**src/rtl/sobel_pkg.sv**
```systemverilog
// Shared definitions for the Sobel edge-detection capture path:
// capture FSM state encoding, default frame geometry, pixel width and
// default edge threshold.
package sobel_pkg;

  localparam int unsigned PIX_W      = 8;
  localparam int unsigned DEF_IMG_W  = 128;
  localparam int unsigned DEF_IMG_H  = 128;
  localparam int unsigned DEF_ADDR_W = 14;

  localparam logic [PIX_W-1:0] DEF_EDGE_THRESH = 8'd100;

  typedef enum logic [1:0] {
    IDLE    = 2'd0,
    CAPTURE = 2'd1,
    DONE    = 2'd2
  } cap_state_e;

endpackage

```
**src/rtl/sobel_frame_capture_raster_counter.sv**
```systemverilog
// raster_counter: column/row/linear-address generator for raster-order
// frame writes. 'clear' has priority over 'advance'. 'last' is
// combinational and high while the counters sit on the final pixel of
// the frame; advancing from there wraps everything back to 0.
module raster_counter #(
  parameter int unsigned IMG_W  = 4,
  parameter int unsigned IMG_H  = 2,
  parameter int unsigned ADDR_W = 3
) (
  input  logic                     clk,
  input  logic                     rst,
  input  logic                     clear,
  input  logic                     advance,
  output logic [$clog2(IMG_W)-1:0] col,
  output logic [$clog2(IMG_H)-1:0] row,
  output logic [ADDR_W-1:0]        addr,
  output logic                     last
);

  localparam int unsigned COL_W = $clog2(IMG_W);
  localparam int unsigned ROW_W = $clog2(IMG_H);

  localparam logic [COL_W-1:0] COL_MAX = COL_W'(IMG_W - 1);
  localparam logic [ROW_W-1:0] ROW_MAX = ROW_W'(IMG_H - 1);

  logic [COL_W-1:0]  col_q, col_d;
  logic [ROW_W-1:0]  row_q, row_d;
  logic [ADDR_W-1:0] addr_q, addr_d;

  // Final raster position of the frame
  always_comb begin
    last = (col_q == COL_MAX) && (row_q == ROW_MAX);
  end

  // Next counter values: clear, wrap at end of frame, or step one pixel
  always_comb begin
    col_d  = col_q;
    row_d  = row_q;
    addr_d = addr_q;
    if (clear) begin
      col_d  = '0;
      row_d  = '0;
      addr_d = '0;
    end else if (advance) begin
      if (last) begin
        col_d  = '0;
        row_d  = '0;
        addr_d = '0;
      end else if (col_q == COL_MAX) begin
        col_d  = '0;
        row_d  = row_q + ROW_W'(1);
        addr_d = addr_q + ADDR_W'(1);
      end else begin
        col_d  = col_q + COL_W'(1);
        addr_d = addr_q + ADDR_W'(1);
      end
    end
  end

  // Counter registers with synchronous active-low reset
  always_ff @(posedge clk) begin
    if (!rst) begin
      col_q  <= '0;
      row_q  <= '0;
      addr_q <= '0;
    end else begin
      col_q  <= col_d;
      row_q  <= row_d;
      addr_q <= addr_d;
    end
  end

  assign col  = col_q;
  assign row  = row_q;
  assign addr = addr_q;

endmodule

```
**src/rtl/sobel_frame_capture.sv**
```systemverilog
// sobel_frame_capture: armed, per-frame sink that writes the Sobel
// accelerator output stream into a single-port frame buffer in raster
// order, with a one-cycle frame_done pulse and a sticky overflow flag
// for pixels arriving outside a capture.
// Optional statistics (edge_count / max_mag) are built only when the
// macro SOBEL_CAP_STATS_EN is defined; otherwise those outputs are 0.
module sobel_frame_capture
  import sobel_pkg::*;
#(
  parameter int unsigned       IMG_W       = DEF_IMG_W,
  parameter int unsigned       IMG_H       = DEF_IMG_H,
  parameter int unsigned       ADDR_W      = DEF_ADDR_W,
  parameter logic [PIX_W-1:0]  EDGE_THRESH = DEF_EDGE_THRESH
) (
  input  logic              clk,
  input  logic              rst,
  input  logic              arm,
  input  logic              pixel_out_valid,
  input  logic [PIX_W-1:0]  pixel_out,
  output logic              mem_we,
  output logic [ADDR_W-1:0] mem_addr,
  output logic [PIX_W-1:0]  mem_wdata,
  output logic              busy,
  output logic              frame_done,
  output logic              overflow,
  output logic [ADDR_W:0]   edge_count,
  output logic [PIX_W-1:0]  max_mag
);

  cap_state_e state_q, state_d;

  logic arm_ok;
  logic accept;

  logic [$clog2(IMG_W)-1:0] unused_col;
  logic [$clog2(IMG_H)-1:0] unused_row;
  logic [ADDR_W-1:0]        cnt_addr;
  logic                     cnt_last;

  logic              mem_we_q, mem_we_d;
  logic [ADDR_W-1:0] mem_addr_q, mem_addr_d;
  logic [PIX_W-1:0]  mem_wdata_q, mem_wdata_d;
  logic              busy_q, busy_d;
  logic              frame_done_q, frame_done_d;
  logic              overflow_q, overflow_d;

  // arm is only honoured outside CAPTURE; pixels are only taken in CAPTURE
  assign arm_ok = arm && (state_q != CAPTURE);
  assign accept = pixel_out_valid && (state_q == CAPTURE);

  raster_counter #(
    .IMG_W  (IMG_W),
    .IMG_H  (IMG_H),
    .ADDR_W (ADDR_W)
  ) u_raster_counter (
    .clk     (clk),
    .rst     (rst),
    .clear   (arm_ok),
    .advance (accept),
    .col     (unused_col),
    .row     (unused_row),
    .addr    (cnt_addr),
    .last    (cnt_last)
  );

  // FSM state register
  always_ff @(posedge clk) begin
    if (!rst) begin
      state_q <= IDLE;
    end else begin
      state_q <= state_d;
    end
  end

  // FSM next-state logic
  always_comb begin
    state_d = state_q;
    case (state_q)
      IDLE:    if (arm) state_d = CAPTURE;
      CAPTURE: if (accept && cnt_last) state_d = DONE;
      DONE:    state_d = arm ? CAPTURE : IDLE;
      default: state_d = IDLE;
    endcase
  end

  // Output next values; status outputs follow the next state so that
  // busy/frame_done line up with the registered write of the last pixel
  always_comb begin
    busy_d       = (state_d == CAPTURE);
    frame_done_d = (state_d == DONE);
    mem_we_d     = accept;
    mem_addr_d   = accept ? cnt_addr  : mem_addr_q;
    mem_wdata_d  = accept ? pixel_out : mem_wdata_q;
    overflow_d   = overflow_q;
    if (arm_ok) begin
      overflow_d = 1'b0;
    end else if (pixel_out_valid && (state_q != CAPTURE)) begin
      overflow_d = 1'b1;
    end
  end

  // Output registers
  always_ff @(posedge clk) begin
    if (!rst) begin
      mem_we_q     <= 1'b0;
      mem_addr_q   <= '0;
      mem_wdata_q  <= '0;
      busy_q       <= 1'b0;
      frame_done_q <= 1'b0;
      overflow_q   <= 1'b0;
    end else begin
      mem_we_q     <= mem_we_d;
      mem_addr_q   <= mem_addr_d;
      mem_wdata_q  <= mem_wdata_d;
      busy_q       <= busy_d;
      frame_done_q <= frame_done_d;
      overflow_q   <= overflow_d;
    end
  end

  assign mem_we     = mem_we_q;
  assign mem_addr   = mem_addr_q;
  assign mem_wdata  = mem_wdata_q;
  assign busy       = busy_q;
  assign frame_done = frame_done_q;
  assign overflow   = overflow_q;

`ifdef SOBEL_CAP_STATS_EN
  logic [ADDR_W:0]  edge_count_q, edge_count_d;
  logic [PIX_W-1:0] max_mag_q, max_mag_d;

  // Per-frame statistics over accepted pixels, cleared by an accepted arm
  always_comb begin
    edge_count_d = edge_count_q;
    max_mag_d    = max_mag_q;
    if (arm_ok) begin
      edge_count_d = '0;
      max_mag_d    = '0;
    end else if (accept) begin
      if (pixel_out > EDGE_THRESH) begin
        edge_count_d = edge_count_q + (ADDR_W+1)'(1);
      end
      if (pixel_out > max_mag_q) begin
        max_mag_d = pixel_out;
      end
    end
  end

  // Statistics registers
  always_ff @(posedge clk) begin
    if (!rst) begin
      edge_count_q <= '0;
      max_mag_q    <= '0;
    end else begin
      edge_count_q <= edge_count_d;
      max_mag_q    <= max_mag_d;
    end
  end

  assign edge_count = edge_count_q;
  assign max_mag    = max_mag_q;
`else
  logic unused_thresh;
  assign unused_thresh = ^EDGE_THRESH;
  assign edge_count    = '0;
  assign max_mag       = '0;
`endif

endmodule

```
**config.mk**
```make
export PLATFORM = ihp-sg13g2
export DESIGN_NAME = sobel_frame_capture
export DESIGN_NICKNAME = d
export VERILOG_FILES = /design/src/rtl/sobel_pkg.sv /design/src/rtl/sobel_frame_capture_raster_counter.sv /design/src/rtl/sobel_frame_capture.sv
export SDC_FILE = /design/constraint.sdc
export NUM_CORES = 1
export LEC_CHECK = 0
export BUFFER_PORTS_ARGS = -buffer_cell sg13g2_buf_4
export CORE_MARGIN = 24
export CORE_UTILIZATION = 50
export DETAILED_ROUTE_END_ITERATION = 10
export HOLD_SLACK_MARGIN = 0.06
export PLACE_DENSITY = 0.85
export RECOVER_POWER = 25
export SYNTH_ARGS = -nofsm -noshare
export SYNTH_HDL_FRONTEND = slang
export SYNTH_SLANG_ARGS = --single-unit
```
**constraint.sdc**
```tcl
create_clock -name clk -period 1.85 [get_ports clk]
set_input_delay 0.0925 -clock clk [delete_from_list [all_inputs] [get_ports clk]]
set_output_delay 0.0925 -clock clk [all_outputs]
set_load 0.1 [all_outputs]
```
==> flow_summary.ini, run 1 <==
[outcome]
status = completed

[clock_network]
clock_path_buffers = 2
cts-resized-gates = 0
clock_sinks = 54
insertion_delay_ns = 0.23
path_clk_slew_ns = 0.05
htreeDepth = 3
cts_buffers = 9
cts_root_buffer = buf_4
cts_setup_buffers = 0
cts_tree = done

[yosys]
synth_area_per_cell_um2 = 16.5
netlist_instances = 286
synthTopCellsByArea = dfrbpq_1, nand2_1, a21oi_1
ys.flop_type = dfrbpq_1
synth_top_area_frac = 0.562
synth_area_um2 = 4710
yosys_warnings = 1
synth-seq-cells = 54
yosysSeqAreaShare = 0.562
synth_cell_types = 26
synth_area_leader_cell = dfrbpq_1

[sta]
min_period_over_period = 0.798
layout_min_cycle_time_ns = 1.48
drv_fanout = 0
setup_viol = 0
max_freq_mhz = 677
slew_headroom = 0.822
fin_setup_tns_ns = 0
rsz0062_at_grt = false
drv_slew = 0
clock_skew_ns = 0.00638
whs_ns = 0.106
hold_viol_final = 0
tightest_slew_ns = 0.446

[global_route]
antenna_found_initial = 0
grt_first_pass_wirelength_um = 13300
grt_usage = 0.0552
top_usage_layer = Metal2
overflow = 0
grt_pass1_vias = 2124
grt_use_metal2 = 0.141
grt_max_degree = 9
use_metal4 = 0
gr-usage-metal3 = 0.0863

[power]
leakagePower_nw = 231
powerDensity_nw_per_um2 = 387
vdd_ir_drop_max_mv = 2.51

[placed_design]
numPortBuffers = 37
place_congestion = 0.540
dpl.hpwl_um = 6550

[finish]
syn2layout_area_growth_pct = 22.9
diodes = 0
drive_gt1_frac = 0.0704
fin_nets = 410

[routing]
route.metal3.wl_um = 3710
num_vias = 2042
drcViolationCount = 0
drt-wirelength-per-cell_um = 20.9
drt_wl_total_um = 8310
drt-pass1-iter-count = 4
vias_per_cell = 5.13
wl_metal2_um = 4480
metal4WireLength_um = 111
drt_first_iter_violations = 87
antenna_left = 0

[floorplanning]
core_um2 = 9160
initial_utilization = 0.514
num_rows = 25
die_h_um = 145
dieWidth_um = 145
die_area_um2 = 21000
num_tap_cells = 0
pin_count = 61

[worst_setup_path]
critPathMaxFanout = 8
worst_setup_path_end_kind = register
start_kind = primary input
cpMostUsedCell = buf_1
crit_type = in -> reg
path_cells = dlygate4sd3_1 -> buf_4 -> nand3b_1 -> buf_1 -> buf_1 -> buf_1 -> buf_1 -> nand2_1 -> a21oi_1
reg2reg_slack_ns = 0.40
slowest_stage = dlygate4sd3_1
slowest_delay_ns = 0.36
cp.arrival_ns = 1.57
crit_required_ns = 1.95

[worst_hold_path]
hold_class = in -> reg

[run]
max_cap_violations = 0
-- path summary, 6_finish.rpt --
path                           start                      end  cells after the start
max                  pixel_out_valid             mem_wdata[6]                      9
min reg2reg  u_raster_counter.row[6]  u_raster_counter.row[6]                      2
max reg2reg               state_q[1]             mem_wdata[6]                      7
min                              arm               state_q[0]                      5
-- what timing repair did --
| action | in CTS | in global routing |
|---|---|---|
| hold buffers | 9 | 0 |
| setup endpoints to repair | 0 | 0 |
| hold endpoints to repair | 9 | 0 |
-- per-layer routing --
layer / up-vias / part of all wire
Metal1: 1124 / -
Metal2: 893 / 0.54
Metal3: 25 / 0.45
Metal4: 0 / 0.013
Metal5: - / 0
-- power by group --
group          internal (W)  total [W]  switching, W
clock network      0.000183   0.000423      0.000240
logic             0.0000394   0.000224      0.000185
registers           0.00159    0.00159    0.00000614
-- cell families (layout without fill, tap and decap cells) --
group | count (synthesis) | in the layout | share of synthesized area
flops | 54 | 54 | 0.562
xor+xnor | 18 | 18 | 0.0555
compound gates | 43 | 43 | 0.0871
buf+inv | 42 | 79 | 0.0628
simple gates | 127 | 127 | 0.229
other cells | 2 | 77 | 0.00308
-- cell usage in the layout, fill, tap and decap left out --
cell | netlist | final
xnor2_1 | 6 | 6
a21o_1 | 1 | 1
nor4_1 | 2 | 2
inv_1 | 6 | 8
a21oi_1 | 31 | 31
xor2_1 | 12 | 12
dlygate4sd3_1 | 0 | 9
nand2_1 | 49 | 49
buf_1 | 35 | 36
buf_4 | 0 | 26
tielo | 1 | 23
nor4_2 | 2 | 2
nor2_1 | 35 | 35
nor2b_1 | 3 | 3
and3_1 | 2 | 2
tiehi | 1 | 54
dfrbpq_1 | 54 | 54
nand4_1 | 11 | 11
a22oi_1 | 3 | 3
nand3b_1 | 2 | 2
nor3_1 | 4 | 4
and2_1 | 4 | 4
nand3_1 | 9 | 9
and4_1 | 3 | 3
o21ai_1 | 6 | 6
nand2b_1 | 1 | 1
a221oi_1 | 2 | 2
-- Yosys cell counts, types with 2 or more instances --
master and count:
dfrbpq_1 54, nand2_1 49, buf_1 35, nor2_1 35, a21oi_1 31, xor2_1 12, nand4_1 11, nand3_1 9
inv_1 6, o21ai_1 6, xnor2_1 6, and2_1 4, nor3_1 4, a22oi_1 3, and4_1 3, nor2b_1 3
a221oi_1 2, and3_1 2, nand3b_1 2, nor4_1 2, nor4_2 2
-- critical path: cells and delay by family --
| family | cells | cell delay, ns |
|---|---|---|
| simple gates | 2 | 0.18 |
| compound gates | 1 | 0.09 |
| buf+inv | 6 | 1.19 |
-- layout make-up --
| class | instances | area, um2 |
|---|---|---|
| inverter | 6 | 32.7 |
| multi-input combinational | 188 | 1750 |
| clock inverter | 2 | 10.9 |
| fill | 486 | 3380 |
| timing repair buffer | 62 | 655 |
| clock buffer | 9 | 131 |
| tie | 77 | 559 |
| sequential | 54 | 2650 |
-- state kept, by name (all words and copies together), names as in the netlist --
register               cells
mem_addr                  14
u_raster_counter.row       7
state_q                    2
u_raster_counter.col       7
overflow                   1
mem_wdata                  8
mem_we                     1
u_raster_counter.addr     14
-- per-stage QoR --
step	worst slack (ns)	utilization	instances	area [um2]	power [W]
after floorplan	0.388	-	361	5250	0.00180
after global placement	0.578	0.616	378	5640	0.00183
after detailed placement	0.428	0.616	378	5640	0.00183
after CTS	0.387	0.647	398	5930	0.00226
after global routing	0.249	0.631	398	5780	0.00231
final	0.373	0.631	398	5780	0.00224
Power figures use the tool's default switching activity.
==> inputs of run 2 (changes only) <==
- clock period: 1.85 -> 1.5 ns (I/O delays scaled with it)
==> run 2 against run 1 <==
  * Via count up 5.5%
  * Design area grew 0.94%
  * Clock power rose by 24%
  * Sequential power is 24% higher
  * Setup slack worse by 0.23 ns
  * Highest routed layer unchanged
==> flow_summary.ini, run 2 (same netlist as run 1, synthesis figures left out) <==
[outcome]
status = completed

[placed_design]
dpl.hpwl_um = 6980
place_congestion = 0.533
pre_cts_ws_ns = 0.119
numPortBuffers = 37

[worst_setup_path]
critPathMaxFanout = 7
crit_required_ns = 1.62
crit_path_start = pixel_out_valid
worst_setup_path_end_kind = register
reg2reg_slack_ns = 0.16
start_kind = primary input
ff2ff_path_depth = 6
crit_end = u_raster_counter.row[5]
r2r_start = state_q[0]
crit_type = in -> reg
regToRegEndpoint = u_raster_counter.row[5]
cp.arrival_ns = 1.47

[routing]
drt_first_iter_violations = 162
drt_wl_total_um = 8830
num_vias = 2155
drcViolationCount = 0
drt-pass1-iter-count = 4
antenna_left = 0
vias_per_cell = 5.32
drt-wirelength-per-cell_um = 21.8

[global_route]
grt_max_degree = 9
overflow = 0
antenna_found_initial = 0
grt_first_pass_wirelength_um = 14200
grt_pass1_vias = 2163
grt_usage = 0.0597

[finish]
register_area_um2 = 2650
syn2layout_area_growth_pct = 24.1
diodes = 0
fin_nets = 417
drive_gt1_frac = 0.0741
most-common-layout-cells = dfrbpq_1, tiehi, nand2_1
nFillCells = 488
post-route-util = 0.637
multi_input_area_um2 = 1750

[sta]
rsz0062_at_grt = false
whs_ns = 0.0786
hold_viol_final = 0
max_freq_mhz = 738
clock_skew_ns = 0.00566
slew_headroom = 0.825
fin_setup_tns_ns = 0
timing.final.ws_setup_ns = 0.145
tightest_slew_ns = 0.438
setup_viol = 0
min_period_over_period = 0.904
drv_slew = 0
drv_fanout = 0
layout_min_cycle_time_ns = 1.36

[clock_network]
clock_sinks = 54
cts_root_buffer = buf_4
insertion_delay_ns = 0.24
cts_tree = done
clock_path_buffers = 2
htreeDepth = 3
cts_buffers = 9
path_clk_slew_ns = 0.05

[floorplanning]
num_rows = 25
core_um2 = 9160
die_area_um2 = 21000
dieWidth_um = 145
die_h_um = 145
num_tap_cells = 0
initial_utilization = 0.514
pin_count = 61

[power]
vdd_ir_drop_max_mv = 3.89
leakagePower_nw = 228
p_sw_w = 0.000538
power_frac_clock = 0.190
combPwrFrac = 0.102
pwr-share-seq = 0.709
powerDensity_nw_per_um2 = 475
p_int_w = 0.00224
switching_share = 0.194

[run]
max_cap_violations = 0

[worst_hold_path]
hold_class = in -> reg
## run 2: cell count changes in the layout (fill, tap and decap cells not counted)
cell,previous run,this run
buf_1,36,41
buf_2,0,2
## run 2: power by group through the flow
| stage | sequential [W] | combinational, W | clock, W |
|---|---|---|---|
| final | 0.00197 | 0.000282 | 0.000526 |
| after global routing | 0.00196 | 0.000300 | 0.000601 |
| after detailed placement | 0.00199 | 0.000264 | 0 |
| after CTS | 0.00196 | 0.000279 | 0.000545 |
| after floorplan | 0.00204 | 0.000179 | 0 |
| after global placement | 0.00199 | 0.000262 | 0 |
## run 2: final cells by class
type	count	share of cell area
Sequential cell	54	0.453
Multi-Input combinational cell	188	0.300
Timing Repair Buffer	69	0.122
Tie cell	77	0.0957
Clock buffer	9	0.0224
Inverter	6	0.00559
Clock inverter	2	0.00186
## run 2: stage by stage
step                cells  total power [W]  cell area [um2]
floorplan             361          0.00222             5250
global placement      382          0.00226             5670
detailed placement    382          0.00226             5670
CTS                   402          0.00279             5960
global route          405          0.00286             5840
finish                405          0.00277             5840
## run 2: layer usage
metal   vias to the layer above  GRT usage  routed length, um
Metal1                     1139          -                  -
Metal3                       75     0.0894               3820
Metal4                        0          0                358
Metal5                        -          0                  0
Metal2                      941      0.157               4650
## run 2: timing repair
action                     CTS  global route
setup buffers                0             3
hold endpoints to repair     9             0
setup endpoints to repair    0             6
hold buffers                 9             0
resized for setup            0             0
## run 2: critical path, cell delays in order
cell,delay [ns]
dlygate4sd3_1,0.35
buf_4,0.10
nand3b_1,0.14
buf_1,0.12
nor4_2,0.31
nand4_1,0.20
xor2_1,0.12
nor2_1,0.05
## run 2: worst min-delay path by stage
stage                         endpoint          from  cells past startpoint  slack, ns
after global routing        state_q[0]           arm                      5       0.07
after detailed placement  mem_wdata[5]  pixel_out[5]                      3       0.25
after CTS                   state_q[0]           arm                      5       0.07
after global placement    mem_wdata[5]  pixel_out[5]                      3       0.25
after floorplan           mem_wdata[0]  pixel_out[0]                      2       0.18
final                       state_q[0]           arm                      5       0.08
==> inputs of run 3 (changes only) <==
- BUFFER_PORTS_ARGS: -buffer_cell sg13g2_buf_4 -> default
- CORE_MARGIN: 24 -> default
- DONT_BUFFER_PORTS: default -> 1
- PLACE_DENSITY: 0.85 -> 0.77
- REMOVE_ABC_BUFFERS: default -> 1
==> run 3 against run 2 <==
  * Register-to-register slack got worse by 0.03 ns
  * Critical path depth fell by 2
  * First-iteration DRC count down 27%
  * Die area shrank 17%
  * Design area shrank 3.3%
  * Via count fell by 2.7%
  * Sequential power barely moved
  * Combinational power is 8.5% lower
  * Wire length down 11%
  * Cell count fell by 3.2%
  * Sequential share of layout area grew 1.6 points
  * Global-route usage grew 0.36 points
==> flow_summary.ini, run 3 (same netlist as run 1, synthesis figures left out) <==
[outcome]
status = completed

[clock_network]
cts_tree = done
cts_setup_buffers = 0
path_clk_slew_ns = 0.05
insertion_delay_ns = 0.23
cts_root_buffer = buf_4
cts_buffers = 9
clock_path_buffers = 2
clock_sinks = 54
htreeDepth = 3

[worst_hold_path]
hold_class = in -> reg
hp-start = rst
hold_path_depth = 2
min_to = u_raster_counter.addr[11]

[routing]
vias_per_cell = 5.35
drt-pass1-iter-count = 5
drt_wl_total_um = 7830
num_vias = 2096
drcViolationCount = 0
drt-wirelength-per-cell_um = 20.0
antenna_left = 0
wl_metal2_um = 4250
route.metal3.wl_um = 3280
metal4WireLength_um = 298
top_layer = Metal4
drt_first_iter_violations = 119

[sta]
drv_fanout = 0
clock_skew_ns = 0.00711
tightest_slew_ns = 0.487
layout_min_cycle_time_ns = 1.37
max_freq_mhz = 729
min_period_over_period = 0.914
slew_headroom = 0.806
drv_slew = 0
rsz0062_at_grt = false
hold_viol_final = 0
setup_viol = 0
whs_ns = 0.0955

[placed_design]
numPortBuffers = 0
place_congestion = 0.469
dpl.hpwl_um = 6080

[global_route]
overflow = 0
antenna_found_initial = 0
grt_usage = 0.0633
grt_pass1_vias = 2074
grt_first_pass_wirelength_um = 12700
grt_max_degree = 9

[floorplanning]
dieWidth_um = 132
core_um2 = 9120
die_h_um = 132
initial_utilization = 0.516
num_rows = 25
pin_count = 61
die_area_um2 = 17400
num_tap_cells = 0

[worst_setup_path]
ff2ff_path_depth = 6
reg2reg_slack_ns = 0.13
crit_type = reg -> reg
cp.arrival_ns = 1.48
path_cells = nand3b_1 -> buf_1 -> nor4_1 -> nand3_1 -> nand2_1 -> nor2_1
slowest_delay_ns = 0.24
slowest_stage = nor4_1
path_buf_inv = 1
critPathMaxFanout = 6
crit_required_ns = 1.61
cp_top_family = simple AND/OR/NAND/NOR gates
r2r_start = state_q[1]
worst_setup_path_end_kind = register
regToRegEndpoint = u_raster_counter.addr[2]
start_kind = register

[finish]
most-common-layout-cells = dfrbpq_1, tiehi, nand2_1
fin_nets = 404
post-route-util = 0.619
syn2layout_area_growth_pct = 19.9
diodes = 0
drive_gt1_frac = 0.0281
nFillCells = 467

[power]
p_sw_w = 0.000523
leakagePower_nw = 239
p_int_w = 0.00222
powerDensity_nw_per_um2 = 486
combPwrFrac = 0.094
pwr-share-seq = 0.717
vdd_ir_drop_max_mv = 4.00
power_frac_clock = 0.189
switching_share = 0.191

[run]
max_cap_violations = 0
==> run 3: cell count changes in the layout (fill, tap and decap cells not counted), sizes merged <==
cell	before	now
dlygate4sd3	9	12
buf	69	53
==> run 3: worst max-delay path by stage <==
stage | start | end | slack [ns] | cells after the start
floorplan | state_q[0] | u_raster_counter.row[2] | -0.74 | 5
global placement | u_raster_counter.addr[0] | u_raster_counter.addr[13] | 0.26 | 5
detailed placement | u_raster_counter.addr[0] | u_raster_counter.addr[13] | 0.21 | 5
CTS | state_q[1] | u_raster_counter.addr[2] | 0.14 | 6
global route | state_q[1] | u_raster_counter.addr[3] | 0.03 | 6
finish | state_q[1] | u_raster_counter.addr[2] | 0.13 | 6
==> run 3: final cells by class <==
type                       instances  area, um2  area share
inverter                           6       32.7     0.00579
multi-input combinational        188       1750       0.310
tie                               77        559      0.0990
sequential                        54       2650       0.469
clock buffer                       9        131      0.0231
timing repair buffer              56        515      0.0913
clock inverter                     2       10.9     0.00193
==> run 3: power by group through the flow <==
stage | registers [W] | logic (W) | clock network, W
6_report | 0.00197 | 0.000258 | 0.000519
3_5_place_dp | 0.00200 | 0.000235 | 0
4_1_cts | 0.00197 | 0.000254 | 0.000543
5_1_grt | 0.00196 | 0.000273 | 0.000591
3_3_place_gp | 0.00199 | 0.000234 | 0
2_1_floorplan | 0.00204 | 0.000161 | 0
==> run 3: worst reg2reg max path: stages, from the launching register on <==
cell and delay, ns:
dfrbpq_1 0.21, nand3b_1 0.22, buf_1 0.17, nor4_1 0.24
nand3_1 0.18, nand2_1 0.16, nor2_1 0.07
==> run 3: routing by layer <==
layer   global-route usage  vias to the layer above
Metal1                   -                     1110
Metal5                   0                        -
Metal2               0.175                      928
Metal4                   0                        0
Metal3              0.0895                       58
==> run 3: through the flow <==
step / TNS (ns) / std cells / total power [W] / setup WS, ns / area [um2]
after floorplan: -20.06 / 325 / 0.00220 / -0.744 / 4990
after global placement: 0 / 369 / 0.00223 / 0.258 / 5310
after detailed placement: 0 / 369 / 0.00223 / 0.208 / 5310
after CTS: 0 / 392 / 0.00276 / 0.144 / 5640
after global routing: 0 / 392 / 0.00283 / 0.0303 / 5640
final: 0 / 392 / 0.00274 / 0.129 / 5640
==> run 3: what timing repair did <==
item,4_1_cts,5_1_grt
resized for setup,0,0
hold endpoints to repair,11,0
hold buffers,12,0
